<file path="config.mk">
export PLATFORM = asap7
export DESIGN_NAME = multinomial_dmas_pixel_level
export DESIGN_NICKNAME = d
export VERILOG_FILES = /design/src/rtl/multinomial_dmas_pixel_level_pkg.sv /design/src/rtl/multinomial_dmas_pixel_level_int_sqrt_pipe.sv /design/src/rtl/multinomial_dmas_pixel_level.sv
export SDC_FILE = /design/constraint.sdc
export NUM_CORES = 1
export LEC_CHECK = 0
export ABC_CLOCK_PERIOD_IN_PS = 2910
export BUFFER_PORTS_ARGS = -buffer_cell BUFx2_ASAP7_75t_R
export CAP_MARGIN = 15
export CORE_ASPECT_RATIO = 0.7
export CORE_MARGIN = 0.5
export CORE_UTILIZATION = 50
export CORNER = TC
export DETAILED_ROUTE_END_ITERATION = 10
export PLACE_DENSITY = 0.69
export SLEW_MARGIN = 40
export SYNTH_ARGS = -nofsm -noshare
export SYNTH_HDL_FRONTEND = slang
export SYNTH_SLANG_ARGS = --single-unit
export TNS_END_PERCENT = 5
</file>
<file path="constraint.sdc">
# times in ps, capacitances in fF
create_clock -name clk -period 2910 [get_ports clk]
set_clock_uncertainty 20 [all_clocks]
set_input_delay 0 -clock clk [delete_from_list [all_inputs] [get_ports clk]]
set_output_delay 0 -clock clk [all_outputs]
set_load 5 [all_outputs]
</file>
<file path="src/rtl/multinomial_dmas_pixel_level_pkg.sv">
// Shared widths, sign encodings, sequencer states and the integer square-root helper
// for the pixel-level DMAS beamformer.
package multinomial_dmas_pixel_level_pkg;

    localparam int unsigned DIN_W   = 16;
    localparam int unsigned ROOT_W  = 8;
    localparam int unsigned SUM_W   = 16;
    localparam int unsigned SQSUM_W = 24;
    localparam int unsigned OUT_W   = 17;
    localparam int unsigned PROD_W  = 34;

    localparam logic [1:0] SIGN_POS = 2'b01;
    localparam logic [1:0] SIGN_NEG = 2'b11;

    localparam logic [1:0] ST_IDLE  = 2'd0;
    localparam logic [1:0] ST_ACCUM = 2'd1;
    localparam logic [1:0] ST_FINAL = 2'd2;
    localparam logic [1:0] ST_DONE  = 2'd3;

    // Floor square root, one result bit decided per iteration from the MSB down.
    function automatic logic [ROOT_W-1:0] isqrt(input logic [DIN_W-1:0] x);
        logic [ROOT_W-1:0] res;
        logic [ROOT_W-1:0] trial;
        res = '0;
        for (int b = ROOT_W - 1; b >= 0; b--) begin
            trial = res | (ROOT_W'(1) << b);
            if (DIN_W'(trial) * DIN_W'(trial) <= x) begin
                res = trial;
            end
        end
        return res;
    endfunction

endpackage

</file>
<file path="src/rtl/multinomial_dmas_pixel_level_int_sqrt_pipe.sv">
// Floor integer square root of a 16-bit magnitude, presented after a fixed
// number of register stages.
module int_sqrt_pipe
    import multinomial_dmas_pixel_level_pkg::*;
#(
    parameter int unsigned latency = 5
) (
    input  logic              clk,
    input  logic              rst,
    input  logic [DIN_W-1:0]  din,
    output logic [ROOT_W-1:0] root
);

    logic [ROOT_W-1:0] stage [latency];

    always_ff @(posedge clk) begin
        if (rst) begin
            for (int i = 0; i < int'(latency); i++) begin
                stage[i] <= '0;
            end
        end else begin
            stage[0] <= isqrt(din);
            for (int i = 1; i < int'(latency); i++) begin
                stage[i] <= stage[i-1];
            end
        end
    end

    assign root = stage[latency-1];

endmodule

</file>
<file path="src/rtl/multinomial_dmas_pixel_level.sv">
// Single-pixel DMAS beamformer: sums pairwise products of signed square-rooted
// channel samples via (S*S - Q)/2, then scales and saturates to 17 bits.
module multinomial_dmas_pixel_level
    import multinomial_dmas_pixel_level_pkg::*;
#(
    parameter int unsigned channels        = 128,
    parameter int unsigned channel_bits    = 8,
    parameter int unsigned pixels          = 1,
    parameter int unsigned datasize        = channels,
    parameter int unsigned sqrt_ip_latency = 5,
    parameter int unsigned OUT_SHIFT       = 8
) (
    input  logic                    clk,
    input  logic                    rst,
    input  logic [DIN_W-1:0]        chnl_din,
    input  logic [1:0]              sign,
    output logic signed [OUT_W-1:0] bf_out
);

    localparam int unsigned WIN     = channels + 3;
    localparam int unsigned K_ACC   = WIN + sqrt_ip_latency;
    localparam int unsigned K_OUT   = WIN + sqrt_ip_latency + 3;
    localparam int unsigned K_SAT   = K_OUT + 1;
    localparam bit          CFG_OK  = (pixels == 1) && (datasize > 0);

    localparam logic [channel_bits-1:0] CNT_WIN = channel_bits'(WIN);
    localparam logic [channel_bits-1:0] CNT_ACC = channel_bits'(K_ACC);
    localparam logic [channel_bits-1:0] CNT_OUT = channel_bits'(K_OUT);
    localparam logic [channel_bits-1:0] CNT_SAT = channel_bits'(K_SAT);

    localparam logic signed [PROD_W-1:0] OUT_MAX = PROD_W'((2 ** (OUT_W - 1)) - 1);
    localparam logic signed [PROD_W-1:0] OUT_MIN = PROD_W'(-(2 ** (OUT_W - 1)));

    logic [channel_bits-1:0]    cnt;
    logic [1:0]                 state_q;
    logic [1:0]                 state_d;
    logic [DIN_W-1:0]           samp_din;
    logic [1:0]                 samp_sign;
    logic [1:0]                 sign_dly [sqrt_ip_latency];
    logic [ROOT_W-1:0]          root;
    logic [1:0]                 root_sign;
    logic signed [SUM_W-1:0]    s_term;
    logic [SQSUM_W-1:0]         r_sq;
    logic signed [SUM_W-1:0]    acc_s;
    logic [SQSUM_W-1:0]         acc_q;
    logic signed [PROD_W-1:0]   sq_q;
    logic signed [PROD_W-1:0]   diff;
    logic signed [PROD_W-1:0]   scaled;
    logic signed [OUT_W-1:0]    comb_d;
    logic signed [OUT_W-1:0]    comb_q;

    // Cycle counter; stops once the result has been issued.
    always_ff @(posedge clk) begin
        if (rst) begin
            cnt <= '0;
        end else if (cnt < CNT_SAT) begin
            cnt <= cnt + channel_bits'(1);
        end
    end

    always_ff @(posedge clk) begin
        if (rst) begin
            state_q <= ST_IDLE;
        end else begin
            state_q <= state_d;
        end
    end

    always_comb begin
        state_d = state_q;
        case (state_q)
            ST_IDLE:  state_d = ST_ACCUM;
            ST_ACCUM: if (cnt == CNT_ACC) state_d = ST_FINAL;
            ST_FINAL: if (cnt == CNT_OUT) state_d = ST_DONE;
            ST_DONE:  state_d = ST_DONE;
            default:  state_d = ST_IDLE;
        endcase
    end

    // Input capture: anything outside the channel window enters as zero.
    always_ff @(posedge clk) begin
        if (rst) begin
            samp_din  <= '0;
            samp_sign <= '0;
        end else if (CFG_OK && (cnt < CNT_WIN)) begin
            samp_din  <= chnl_din;
            samp_sign <= sign;
        end else begin
            samp_din  <= '0;
            samp_sign <= '0;
        end
    end

    int_sqrt_pipe #(
        .latency (sqrt_ip_latency)
    ) u_sqrt (
        .clk  (clk),
        .rst  (rst),
        .din  (samp_din),
        .root (root)
    );

    always_ff @(posedge clk) begin
        if (rst) begin
            for (int i = 0; i < int'(sqrt_ip_latency); i++) begin
                sign_dly[i] <= '0;
            end
        end else begin
            sign_dly[0] <= samp_sign;
            for (int i = 1; i < int'(sqrt_ip_latency); i++) begin
                sign_dly[i] <= sign_dly[i-1];
            end
        end
    end

    assign root_sign = sign_dly[sqrt_ip_latency-1];

    always_comb begin
        s_term = '0;
        if (root_sign == SIGN_POS) begin
            s_term = SUM_W'(root);
        end else if (root_sign[1] == SIGN_NEG[1]) begin
            s_term = SUM_W'(0) - SUM_W'(root);
        end
        r_sq = SQSUM_W'(root) * SQSUM_W'(root);
    end

    always_ff @(posedge clk) begin
        if (rst) begin
            acc_s <= '0;
            acc_q <= '0;
        end else if (state_q == ST_ACCUM) begin
            acc_s <= acc_s + s_term;
            acc_q <= acc_q + r_sq;
        end
    end

    // (S*S - Q) / 2 is the sum of all cross products s_i*s_j, i<j.
    always_comb begin
        diff   = sq_q - $signed(PROD_W'(acc_q));
        scaled = (diff >>> 1) >>> OUT_SHIFT;
        comb_d = OUT_W'(scaled);
        if (scaled > OUT_MAX) begin
            comb_d = OUT_W'(OUT_MAX);
        end else if (scaled < OUT_MIN) begin
            comb_d = OUT_W'(OUT_MIN);
        end
    end

    always_ff @(posedge clk) begin
        if (rst) begin
            sq_q   <= '0;
            comb_q <= '0;
        end else if (state_q == ST_FINAL) begin
            sq_q   <= $signed({{(PROD_W - SUM_W){acc_s[SUM_W-1]}}, acc_s}) *
                      $signed({{(PROD_W - SUM_W){acc_s[SUM_W-1]}}, acc_s});
            comb_q <= comb_d;
        end
    end

    always_ff @(posedge clk) begin
        if (rst) begin
            bf_out <= '0;
        end else if ((state_q == ST_FINAL) && (cnt == CNT_OUT)) begin
            bf_out <= comb_q;
        end
    end

endmodule

</file>
==> results of run 1 <==
## power breakdown
group,internal [mW],total (mW),switching (mW)
Clock,0.0441,0.0848,0.0407
Combinational,0.252,0.521,0.269
Sequential,0.0782,0.0812,0.00295
Total,0.374,0.687,0.313
## cell usage after synthesis, drive strengths merged (18+ instances only)
| cell type | number |
|---|---|
| NAND2 | 135 |
| XNOR2 | 234 |
| AO221 | 20 |
| AO32 | 21 |
| OR4 | 19 |
| OR2 | 61 |
| AOI211 | 26 |
| OA211 | 90 |
| OR3 | 92 |
| AND2 | 131 |
| BUF | 159 |
| AOI21 | 29 |
| OA21 | 95 |
| AND4 | 18 |
| FA | 205 |
| XOR2 | 105 |
| OAI21 | 51 |
| AND3 | 96 |
| NOR2 | 204 |
| DFFHQN | 183 |
| AO21 | 105 |
| INV | 413 |
| MAJ | 155 |
## routing by layer
| layer | track usage, % | vias to the layer above |
|---|---|---|
| M6 | 0 | 0 |
| M3 | 23.8 | 1822 |
| M2 | 31.2 | 13648 |
| M5 | 0.974 | 0 |
| M4 | 3.82 | 125 |
| M7 | 0 | - |
| M1 | - | 8671 |
## worst max path at each step
stage,end,slack [ps],cells past startpoint
after floorplan,u_sqrt.stage[0][0],706,60
after global placement,u_sqrt.stage[0][0],309,54
after detailed placement,u_sqrt.stage[0][0],333,55
after CTS,u_sqrt.stage[0][0],319,55
after global routing,u_sqrt.stage[0][0],210,56
final,u_sqrt.stage[0][0],281,56
## per-stage QoR
step	util, %	instances	hold WS [ps]	setup WS, ps
4_1_cts	53.4	3000	0.244	319
6_report	53.7	3012	3.81	281
3_3_place_gp	50.5	2850	3.71	309
5_1_grt	53.7	3012	2.73	210
2_1_floorplan	-	2750	-13.0	706
3_5_place_dp	50.7	2860	3.97	333
## area by class of cell
| type | instances | area, um2 |
|---|---|---|
| inverters | 413 | 18.2 |
| clock inverters | 15 | 4.51 |
| repair buffers | 191 | 15.6 |
| multi-input cells | 1995 | 250 |
| fillers | 3150 | 304 |
| flip-flops and latches | 183 | 53.4 |
| clock buffers | 17 | 5.31 |
| well taps | 198 | 5.77 |
## registers in the layout, indices dropped and copies added, names as in the netlist
signal / cells
comb_q: 17
state_q: 2
samp_din: 16
acc_s: 16
cnt: 8
u_sqrt.stage: 40
sign_dly: 10
bf_out: 17
acc_q: 24
sq_q: 31
samp_sign: 2
## worst max-delay path, delay by kind of cell, from the launching register on
family	cells	cell delay [ps]
DFF	1	114
xor gates and xnor gates	4	156
buffers and inverters	8	239
adders and majority gates	8	555
AOI/OAI and AO/OA	18	783
and+or+nand+nor	18	711
## logic make-up after synthesis
kind of cell               count (synthesis)
DFF                                      183
xor gates and xnor gates                 339
AOI/OAI and AO/OA                        504
and+or+nand+nor                          792
adders and majority gates                360
buffers and inverters                    572
==> flow_metrics.tcl, run 1 <==
set metrics [dict create \
    synth_cell_types 50 \
    cp-start-kind "flop" \
    synth_comb_area_leader "simple AND/OR/NAND/NOR gates" \
    dr_wl_m3_mm 3.47 \
    insertion_delay_ps 90 \
    finalCritPeriodShare_pct 90.3 \
    critical_path.startpoint "samp_din[14]" \
    antenna_cells 0 \
    io_buffers 36 \
    drt_iter0_markers 558 \
    slowest_stage "DFFHQNx1" \
    m2Wirelength_mm 2.77 \
    dr.max_layer_used "M5" \
    rows 79 \
    drv_slew 0 \
    peakVddDrop_mv 2.49 \
    wl_per_cell_um 2.44 \
    hpwl_mm 5.53 \
    chipWidth_um 31.8 \
    r2r-end "u_sqrt.stage[0][0]" \
    cts_tree "done" \
    status "complete, no violations" \
    rsz0062_at_grt "false" \
    ctsResizeCount 0 \
    hold_depth 7 \
    cp.arrival_ps 2686 \
    hold_violations 0 \
    core_area_um2 657 \
    synth_fp_nets 2975 \
    grt-ovfl-total 0 \
    firstDrtPassIters 6 \
    wl_mm 7.34 \
    reg2regPathDepth 56 \
    initial_core_util_pct 50.7 \
    relSlewSlack_pct 42.5 \
    critPathMostFrequentCell "FAx1" \
    htreeDepth 4 \
    cts_sinks 183 \
    post-cts-setup-buffers 0 \
    power_density_mw_per_mm2 1950 \
    final_common_cell "INVx1" \
    vias_per_cell 8.06 \
    finalPower_mw 0.687 \
    hold_class "primary input to flop" \
    yosys.area.top_type "DFFHQNx1" \
    nets 3026 \
    finalInstanceArea_um2 352 \
    clockRootBuffer "BUFx8" \
    min_to "samp_din[14]" \
    synth-xor-area-share_pct 16.3 \
    cts_buffers 17 \
    synthTopCellsByArea "DFFHQNx1, FAx1, XNOR2x2" \
    drc 0 \
    cts_buffer_depth 2 \
    holdBufCountCts 108 \
    min_period_ps 2629 \
    routabilityCongestion 0.626 \
    critPathRequiredTime_ps 2968 \
    synthCells 2750 \
    layout-drive-gt1-share_pct 41.0 \
    grt_pass1_wl_mm 11.4 \
    synth_area_per_cell_um2 0.121 \
    ant_nets 0 \
    maxCapViolations 0 \
    synth_compound_area_share_pct 18.3 \
    setup_viol 0 \
    num_vias 24266 \
    synthSimpleGateAreaFrac_pct 21.6 \
    yosysTopAreaCellShare_pct 16.0 \
    synthAdderAreaFrac_pct 18.7 \
    postPlaceCellArea_um2 333 \
    hold_path.startpoint "chnl_din[14]" \
    path_max_fanout 33 \
    setup.worst_path.class "flop to flop" \
    end_kind "flop" \
    static-leakage-power_nw 346 \
    grt_usage_pct 12.3 \
    die_y_um 22.6 \
    netlist_area_um2 333 \
    seq_area_frac_synth_pct 16.0 \
    worstReg2RegStart "samp_din[14]" \
    grt_max_degree 50 \
    reg2reg_slack_ps 281 \
    ys_seq_elements 183 \
    synthFlopType "DFFHQNx1" \
    die_area_um2 719 \
    grt_pass1_vias 21957 \
    final_cell_mix "INVx1, XNOR2x2, FAx1" \
    clkTransAtPathRegs_ps 19 \
    yosys_warnings 3 \
    crit_path_max_incr_delay_ps 114 \
    ios 37 \
    setup_tns_ps 0 \
    fmax_mhz 380 \
    wl_m4_mm 1.03 \
    worstMarginPinSlew_ps 184 \
    area_growth_pct 5.82 \
    synthArstFlopShare_pct 0 \
]
(Power assumes the default switching activity.)
==> run 2, diff against run 1 <==
--- a/config.mk
+++ b/config.mk
@@ -5,7 +5,6 @@
 export SDC_FILE = /design/constraint.sdc
 export NUM_CORES = 1
 export LEC_CHECK = 0
-export ABC_CLOCK_PERIOD_IN_PS = 2910
 export BUFFER_PORTS_ARGS = -buffer_cell BUFx2_ASAP7_75t_R
 export CAP_MARGIN = 15
 export CORE_ASPECT_RATIO = 0.7
@@ -13,7 +12,7 @@
 export CORE_UTILIZATION = 50
 export CORNER = TC
 export DETAILED_ROUTE_END_ITERATION = 10
-export PLACE_DENSITY = 0.69
+export PLACE_DENSITY = 0.72
 export SLEW_MARGIN = 40
 export SYNTH_ARGS = -nofsm -noshare
 export SYNTH_HDL_FRONTEND = slang
==> constraint.sdc (replaced) <==
# times in ps, capacitances in fF
create_clock -name clk -period 2380 [get_ports clk]
set_clock_uncertainty 20 [all_clocks]
set_input_delay 0 -clock clk [delete_from_list [all_inputs] [get_ports clk]]
set_output_delay 0 -clock clk [all_outputs]
set_load 5 [all_outputs]
==> run 2 against run 1 <==
Power grew 23%. Via count fell by 1.1%. Register-to-register slack worse by 200 ps. Sequential share of layout area rose by 0.082 points. Global-route usage decreased by 0.25 points. Setup slack worse by 200 ps. Worst hold slack improved by 0.87 ps. First-iteration DRC count rose by 1.6%. Clock power is 26% higher. Critical path depth increased by 4. Largest power group unchanged. Highest routed layer is now M6.
==> flow_metrics.tcl, run 2 (synthesis gave the netlist of run 1 again) <==
set metrics [dict create \
    status "complete, no violations" \
    ctsResizeCount 0 \
    static-leakage-power_nw 345 \
    slowest_stage "DFFHQNx1" \
    num-fill-cells 3102 \
    io_buffers 36 \
    reg2reg_slack_ps 78 \
    fmax_mhz 434 \
    core_area_um2 657 \
    setup.worst_path.class "flop to flop" \
    ios 37 \
    final_util_pct 53.4 \
    routabilityCongestion 0.618 \
    hpwl_mm 5.38 \
    clockRootBuffer "BUFx8" \
    critPathRequiredTime_ps 2434 \
    die_area_um2 719 \
    final_common_cell "INVx1" \
    crit_path_max_incr_delay_ps 95 \
    worstMarginPinSlew_ps 185 \
    rsz0062_at_grt "false" \
    cp.arrival_ps 2356 \
    r2r-end "u_sqrt.stage[0][0]" \
    hold_depth 7 \
    firstDrtPassIters 4 \
    insertion_delay_ps 83 \
    rows 79 \
    worstReg2RegStart "samp_din[12]" \
    wl_mm 7.09 \
    critPathMostFrequentCell "AO21x1" \
    grt-ovfl-total 0 \
    chipWidth_um 31.8 \
    cts_buffers 17 \
    setup_viol 0 \
    path_max_fanout 26 \
    die_y_um 22.6 \
    min_period_ps 2302 \
    setup_tns_ps 0 \
    finalInstanceArea_um2 351 \
    ant_nets 0 \
    post-cts-setup-buffers 0 \
    grt_usage_pct 12.0 \
    antenna_cells 0 \
    cts_sinks 183 \
    initial_core_util_pct 50.7 \
    final_cell_mix "INVx1, XNOR2x2, FAx1" \
    htreeDepth 4 \
    postPlaceCellArea_um2 333 \
    num_vias 23991 \
    finalCritPeriodShare_pct 96.7 \
    end_kind "flop" \
    maxCapViolations 0 \
    largest_reg_flops 40 \
    holdBufCountCts 100 \
    clkTransAtPathRegs_ps 17 \
    top_register "u_sqrt.stage" \
    peakVddDrop_mv 3.15 \
    holdWs_ps 4.68 \
    grt_pass1_vias 22083 \
    drt_iter0_markers 567 \
    reg.largest.list "u_sqrt.stage x40, sq_q x31, acc_q x24" \
    layout-drive-gt1-share_pct 40.8 \
    hold_violations 0 \
    drv_slew 0 \
    reg2regPathDepth 60 \
    nets 3016 \
    hold_class "primary input to flop" \
    cp-start-kind "flop" \
    area_growth_pct 5.29 \
    relSlewSlack_pct 42.1 \
    cts_buffer_depth 2 \
    vias_per_cell 7.99 \
    cts_tree "done" \
    power_density_mw_per_mm2 2410 \
    drc 0 \
    min_to "u_sqrt.stage[0][0]" \
    grt_max_degree 75 \
    hold_path.startpoint "rst" \
    grt_pass1_wl_mm 11.3 \
    wl_per_cell_um 2.36 \
]
==> run 2: area by class of cell <==
type                       count  area (um2)  area share, %
multi-input combinational   1995         250           71.2
clock inverter                11        2.71          0.774
sequential                   183        53.4           15.2
timing repair buffer         181        14.3           4.09
tap                          198        5.77           1.65
clock buffer                  21        6.59           1.88
inverter                     413        18.2           5.18
==> run 2: metal layers <==
metal / wire [um] / GRT usage, % / vias up
M1: - / - / 8642
M2: 2680 / 30.4 / 13573
M3: 3440 / 23.9 / 1661
M4: 903 / 3.00 / 105
M5: 65 / 1.22 / 10
M6: 9 / 0 / 0
M7: 0 / 0 / -
==> run 2: worst max-delay path by stage <==
| stage | start | end | slack [ps] | depth (start not counted) |
|---|---|---|---|---|
| 2_1_floorplan | samp_din[14] | u_sqrt.stage[0][0] | 176 | 60 |
| 3_3_place_gp | samp_din[12] | u_sqrt.stage[0][0] | 190 | 60 |
| 3_5_place_dp | samp_din[12] | u_sqrt.stage[0][0] | 138 | 60 |
| 4_1_cts | samp_din[12] | u_sqrt.stage[0][0] | 124 | 60 |
| 5_1_grt | samp_din[12] | u_sqrt.stage[0][0] | 32 | 60 |
| 6_report | samp_din[12] | u_sqrt.stage[0][0] | 78 | 60 |
==> run 2: worst max-delay path, delay by kind of cell, from the launching register on <==
kind | cells | cell delay (ps)
buf+inv | 8 | 246
flops | 1 | 95
compound gates | 26 | 859
fa+ha+maj | 6 | 421
simple gates | 20 | 630
==> run 2: per-stage QoR <==
step / setup WS (ps) / power, mW / cells
global route: 32.1 / 0.865 / 3002
global placement: 190 / 0.714 / 2868
CTS: 124 / 0.834 / 3000
floorplan: 176 / 0.664 / 2750
finish: 78.4 / 0.846 / 3002
detailed placement: 138 / 0.723 / 2868
==> run 2: where the power goes <==
group	switching [mW]	internal, mW
Clock	0.0445	0.0628
Sequential	0.00356	0.0958
Combinational	0.332	0.307
==> run 3, diff against run 2 <==
--- a/config.mk
+++ b/config.mk
@@ -13,6 +13,7 @@
 export CORNER = TC
 export DETAILED_ROUTE_END_ITERATION = 10
 export PLACE_DENSITY = 0.72
+export REMOVE_ABC_BUFFERS = 1
 export SLEW_MARGIN = 40
 export SYNTH_ARGS = -nofsm -noshare
 export SYNTH_HDL_FRONTEND = slang
==> run 3 against run 2 <==
Worst hold slack worse by 0.20 ps. Critical path depth down 3. Combinational power decreased by 1%. Register-to-register slack worse by 36 ps. Die area stayed put. Global-route usage increased by 0.24 points. First-iteration DRC count decreased by 2.3%.
==> flow_metrics.tcl, run 3 (synthesis gave the netlist of run 1 again) <==
set metrics [dict create \
    status "complete, no violations" \
    die_area_um2 719 \
    hpwl_mm 5.43 \
    chipWidth_um 31.8 \
    routabilityCongestion 0.630 \
    critPathMostFrequentCell "FAx1" \
    largest_reg_flops 40 \
    clkPwrFrac_pct 12.9 \
    ios 37 \
    cts_sinks 183 \
    htreeDepth 4 \
    power_density_mw_per_mm2 2370 \
    clockRootBuffer "BUFx8" \
    setup_tns_ps 0 \
    maxCapViolations 0 \
    cts_tree "done" \
    drt_iter0_markers 554 \
    switching_share_pct 45.2 \
    rows 79 \
    static-leakage-power_nw 349 \
    reg2regPathDepth 57 \
    initial_core_util_pct 50.7 \
    reg.largest.list "u_sqrt.stage x40, sq_q x31, acc_q x24" \
    path_max_fanout 26 \
    top_register "u_sqrt.stage" \
    wl_mm 7.27 \
    peakVddDrop_mv 2.83 \
    grt_max_degree 97 \
    hold_class "primary input to flop" \
    nets 3039 \
    drc 0 \
    drv_slew 0 \
    firstDrtPassIters 4 \
    antenna_cells 0 \
    hold_depth 7 \
    switchingPower_mw 0.378 \
    wl_per_cell_um 2.40 \
    layout-drive-gt1-share_pct 41.3 \
    worstMarginPinSlew_ps 190 \
    grt_pass1_vias 22309 \
    setup.worst_path.class "flop to flop" \
    crit_path_max_incr_delay_ps 95 \
    grt-ovfl-total 0 \
    end_kind "flop" \
    vias_per_cell 8.03 \
    die_y_um 22.6 \
    area_growth_pct 6.14 \
    num_vias 24279 \
    core_area_um2 657 \
    power_frac_seq_pct 11.8 \
    p_int_mw 0.459 \
    relSlewSlack_pct 40.6 \
    fmax_mhz 428 \
    place_ws_ps 26.0 \
    cts_buffers 17 \
    io_buffers 36 \
    finalCritPeriodShare_pct 98.2 \
    fin_cells 3025 \
    postPlaceCellArea_um2 334 \
    ant_nets 0 \
    insertion_delay_ps 88 \
    finalInstanceArea_um2 353 \
    min_period_ps 2338 \
    grt_pass1_wl_mm 11.4 \
    final_common_cell "INVx1" \
    final_cell_mix "INVx1, XNOR2x2, FAx1" \
    critPathRequiredTime_ps 2434 \
    setup_viol 0 \
    holdWs_ps 4.48 \
    cts_buffer_depth 2 \
    power_frac_comb_pct 75.3 \
    cp.arrival_ps 2392 \
    slowest_stage "FAx1" \
    grt_usage_pct 12.3 \
    setup_ws_ps 41.9 \
    clkTransAtPathRegs_ps 17 \
    cp-start-kind "flop" \
    dpl.cell_count 2871 \
    hold_violations 0 \
]
run 3: per-stage QoR:
stage	total power, mW	utilization, %
2_1_floorplan	0.652	-
3_3_place_gp	0.703	50.7
3_5_place_dp	0.715	50.8
4_1_cts	0.825	53.6
5_1_grt	0.862	53.8
6_report	0.837	53.8
run 3: worst max-delay path, delay by kind of cell (launching register included):
| family | cells | cell delay, ps |
|---|---|---|
| adder cells (fa/ha/maj) | 8 | 499 |
| AND/OR/NAND/NOR | 20 | 744 |
| XOR/XNOR | 4 | 161 |
| flip-flops | 1 | 86 |
| AO/OA/AOI/OAI | 17 | 591 |
| buffers and inverters | 8 | 201 |
run 3: layout make-up:
type                            instances  area, um2
Timing Repair Buffer                  204       16.4
Sequential cell                       183       53.4
Inverter                              413       18.2
Clock inverter                         15       4.74
Tap cell                              198       5.77
Multi-Input combinational cell       1995        250
Clock buffer                           17       5.31
Fill cell                            3171        303
run 3: power groups by stage:
stage	Clock, mW	Combinational, mW	Sequential, mW
6_report	0.108	0.630	0.0992
3_3_place_gp	0	0.601	0.102
3_5_place_dp	0	0.613	0.102
4_1_cts	0.108	0.617	0.0993
2_1_floorplan	0	0.550	0.102
5_1_grt	0.111	0.651	0.0992
run 3: timing repair:
action	CTS	global route
endpoints found under the hold margin	52	0
gates resized for setup	0	1
hold buffers	109	0
setup buffers	0	11
endpoints found under the setup margin	0	1
run 3: worst paths after layout:
| kind | endpoint | start | slack, ps |
|---|---|---|---|
| max | u_sqrt.stage[0][0] | samp_din[13] | 42 |
| min | u_sqrt.stage[0][0] | rst | 4 |
| max reg2reg | u_sqrt.stage[0][0] | samp_din[13] | 42 |
| min reg2reg | u_sqrt.stage[0][15] | u_sqrt.stage[0][7] | 21 |
run 3: layer usage:
layer | global-route usage, % | wire, um | up-vias | part of all wire, %
M5 | 1.66 | 112 | 10 | 1.5
M6 | 0 | 5 | 2 | 0.069
M2 | 30.7 | 2730 | 13708 | 38
M3 | 23.6 | 3420 | 1709 | 47
M4 | 3.92 | 997 | 161 | 14
M7 | 0.0627 | 4 | - | 0.055
M1 | - | - | 8689 | -
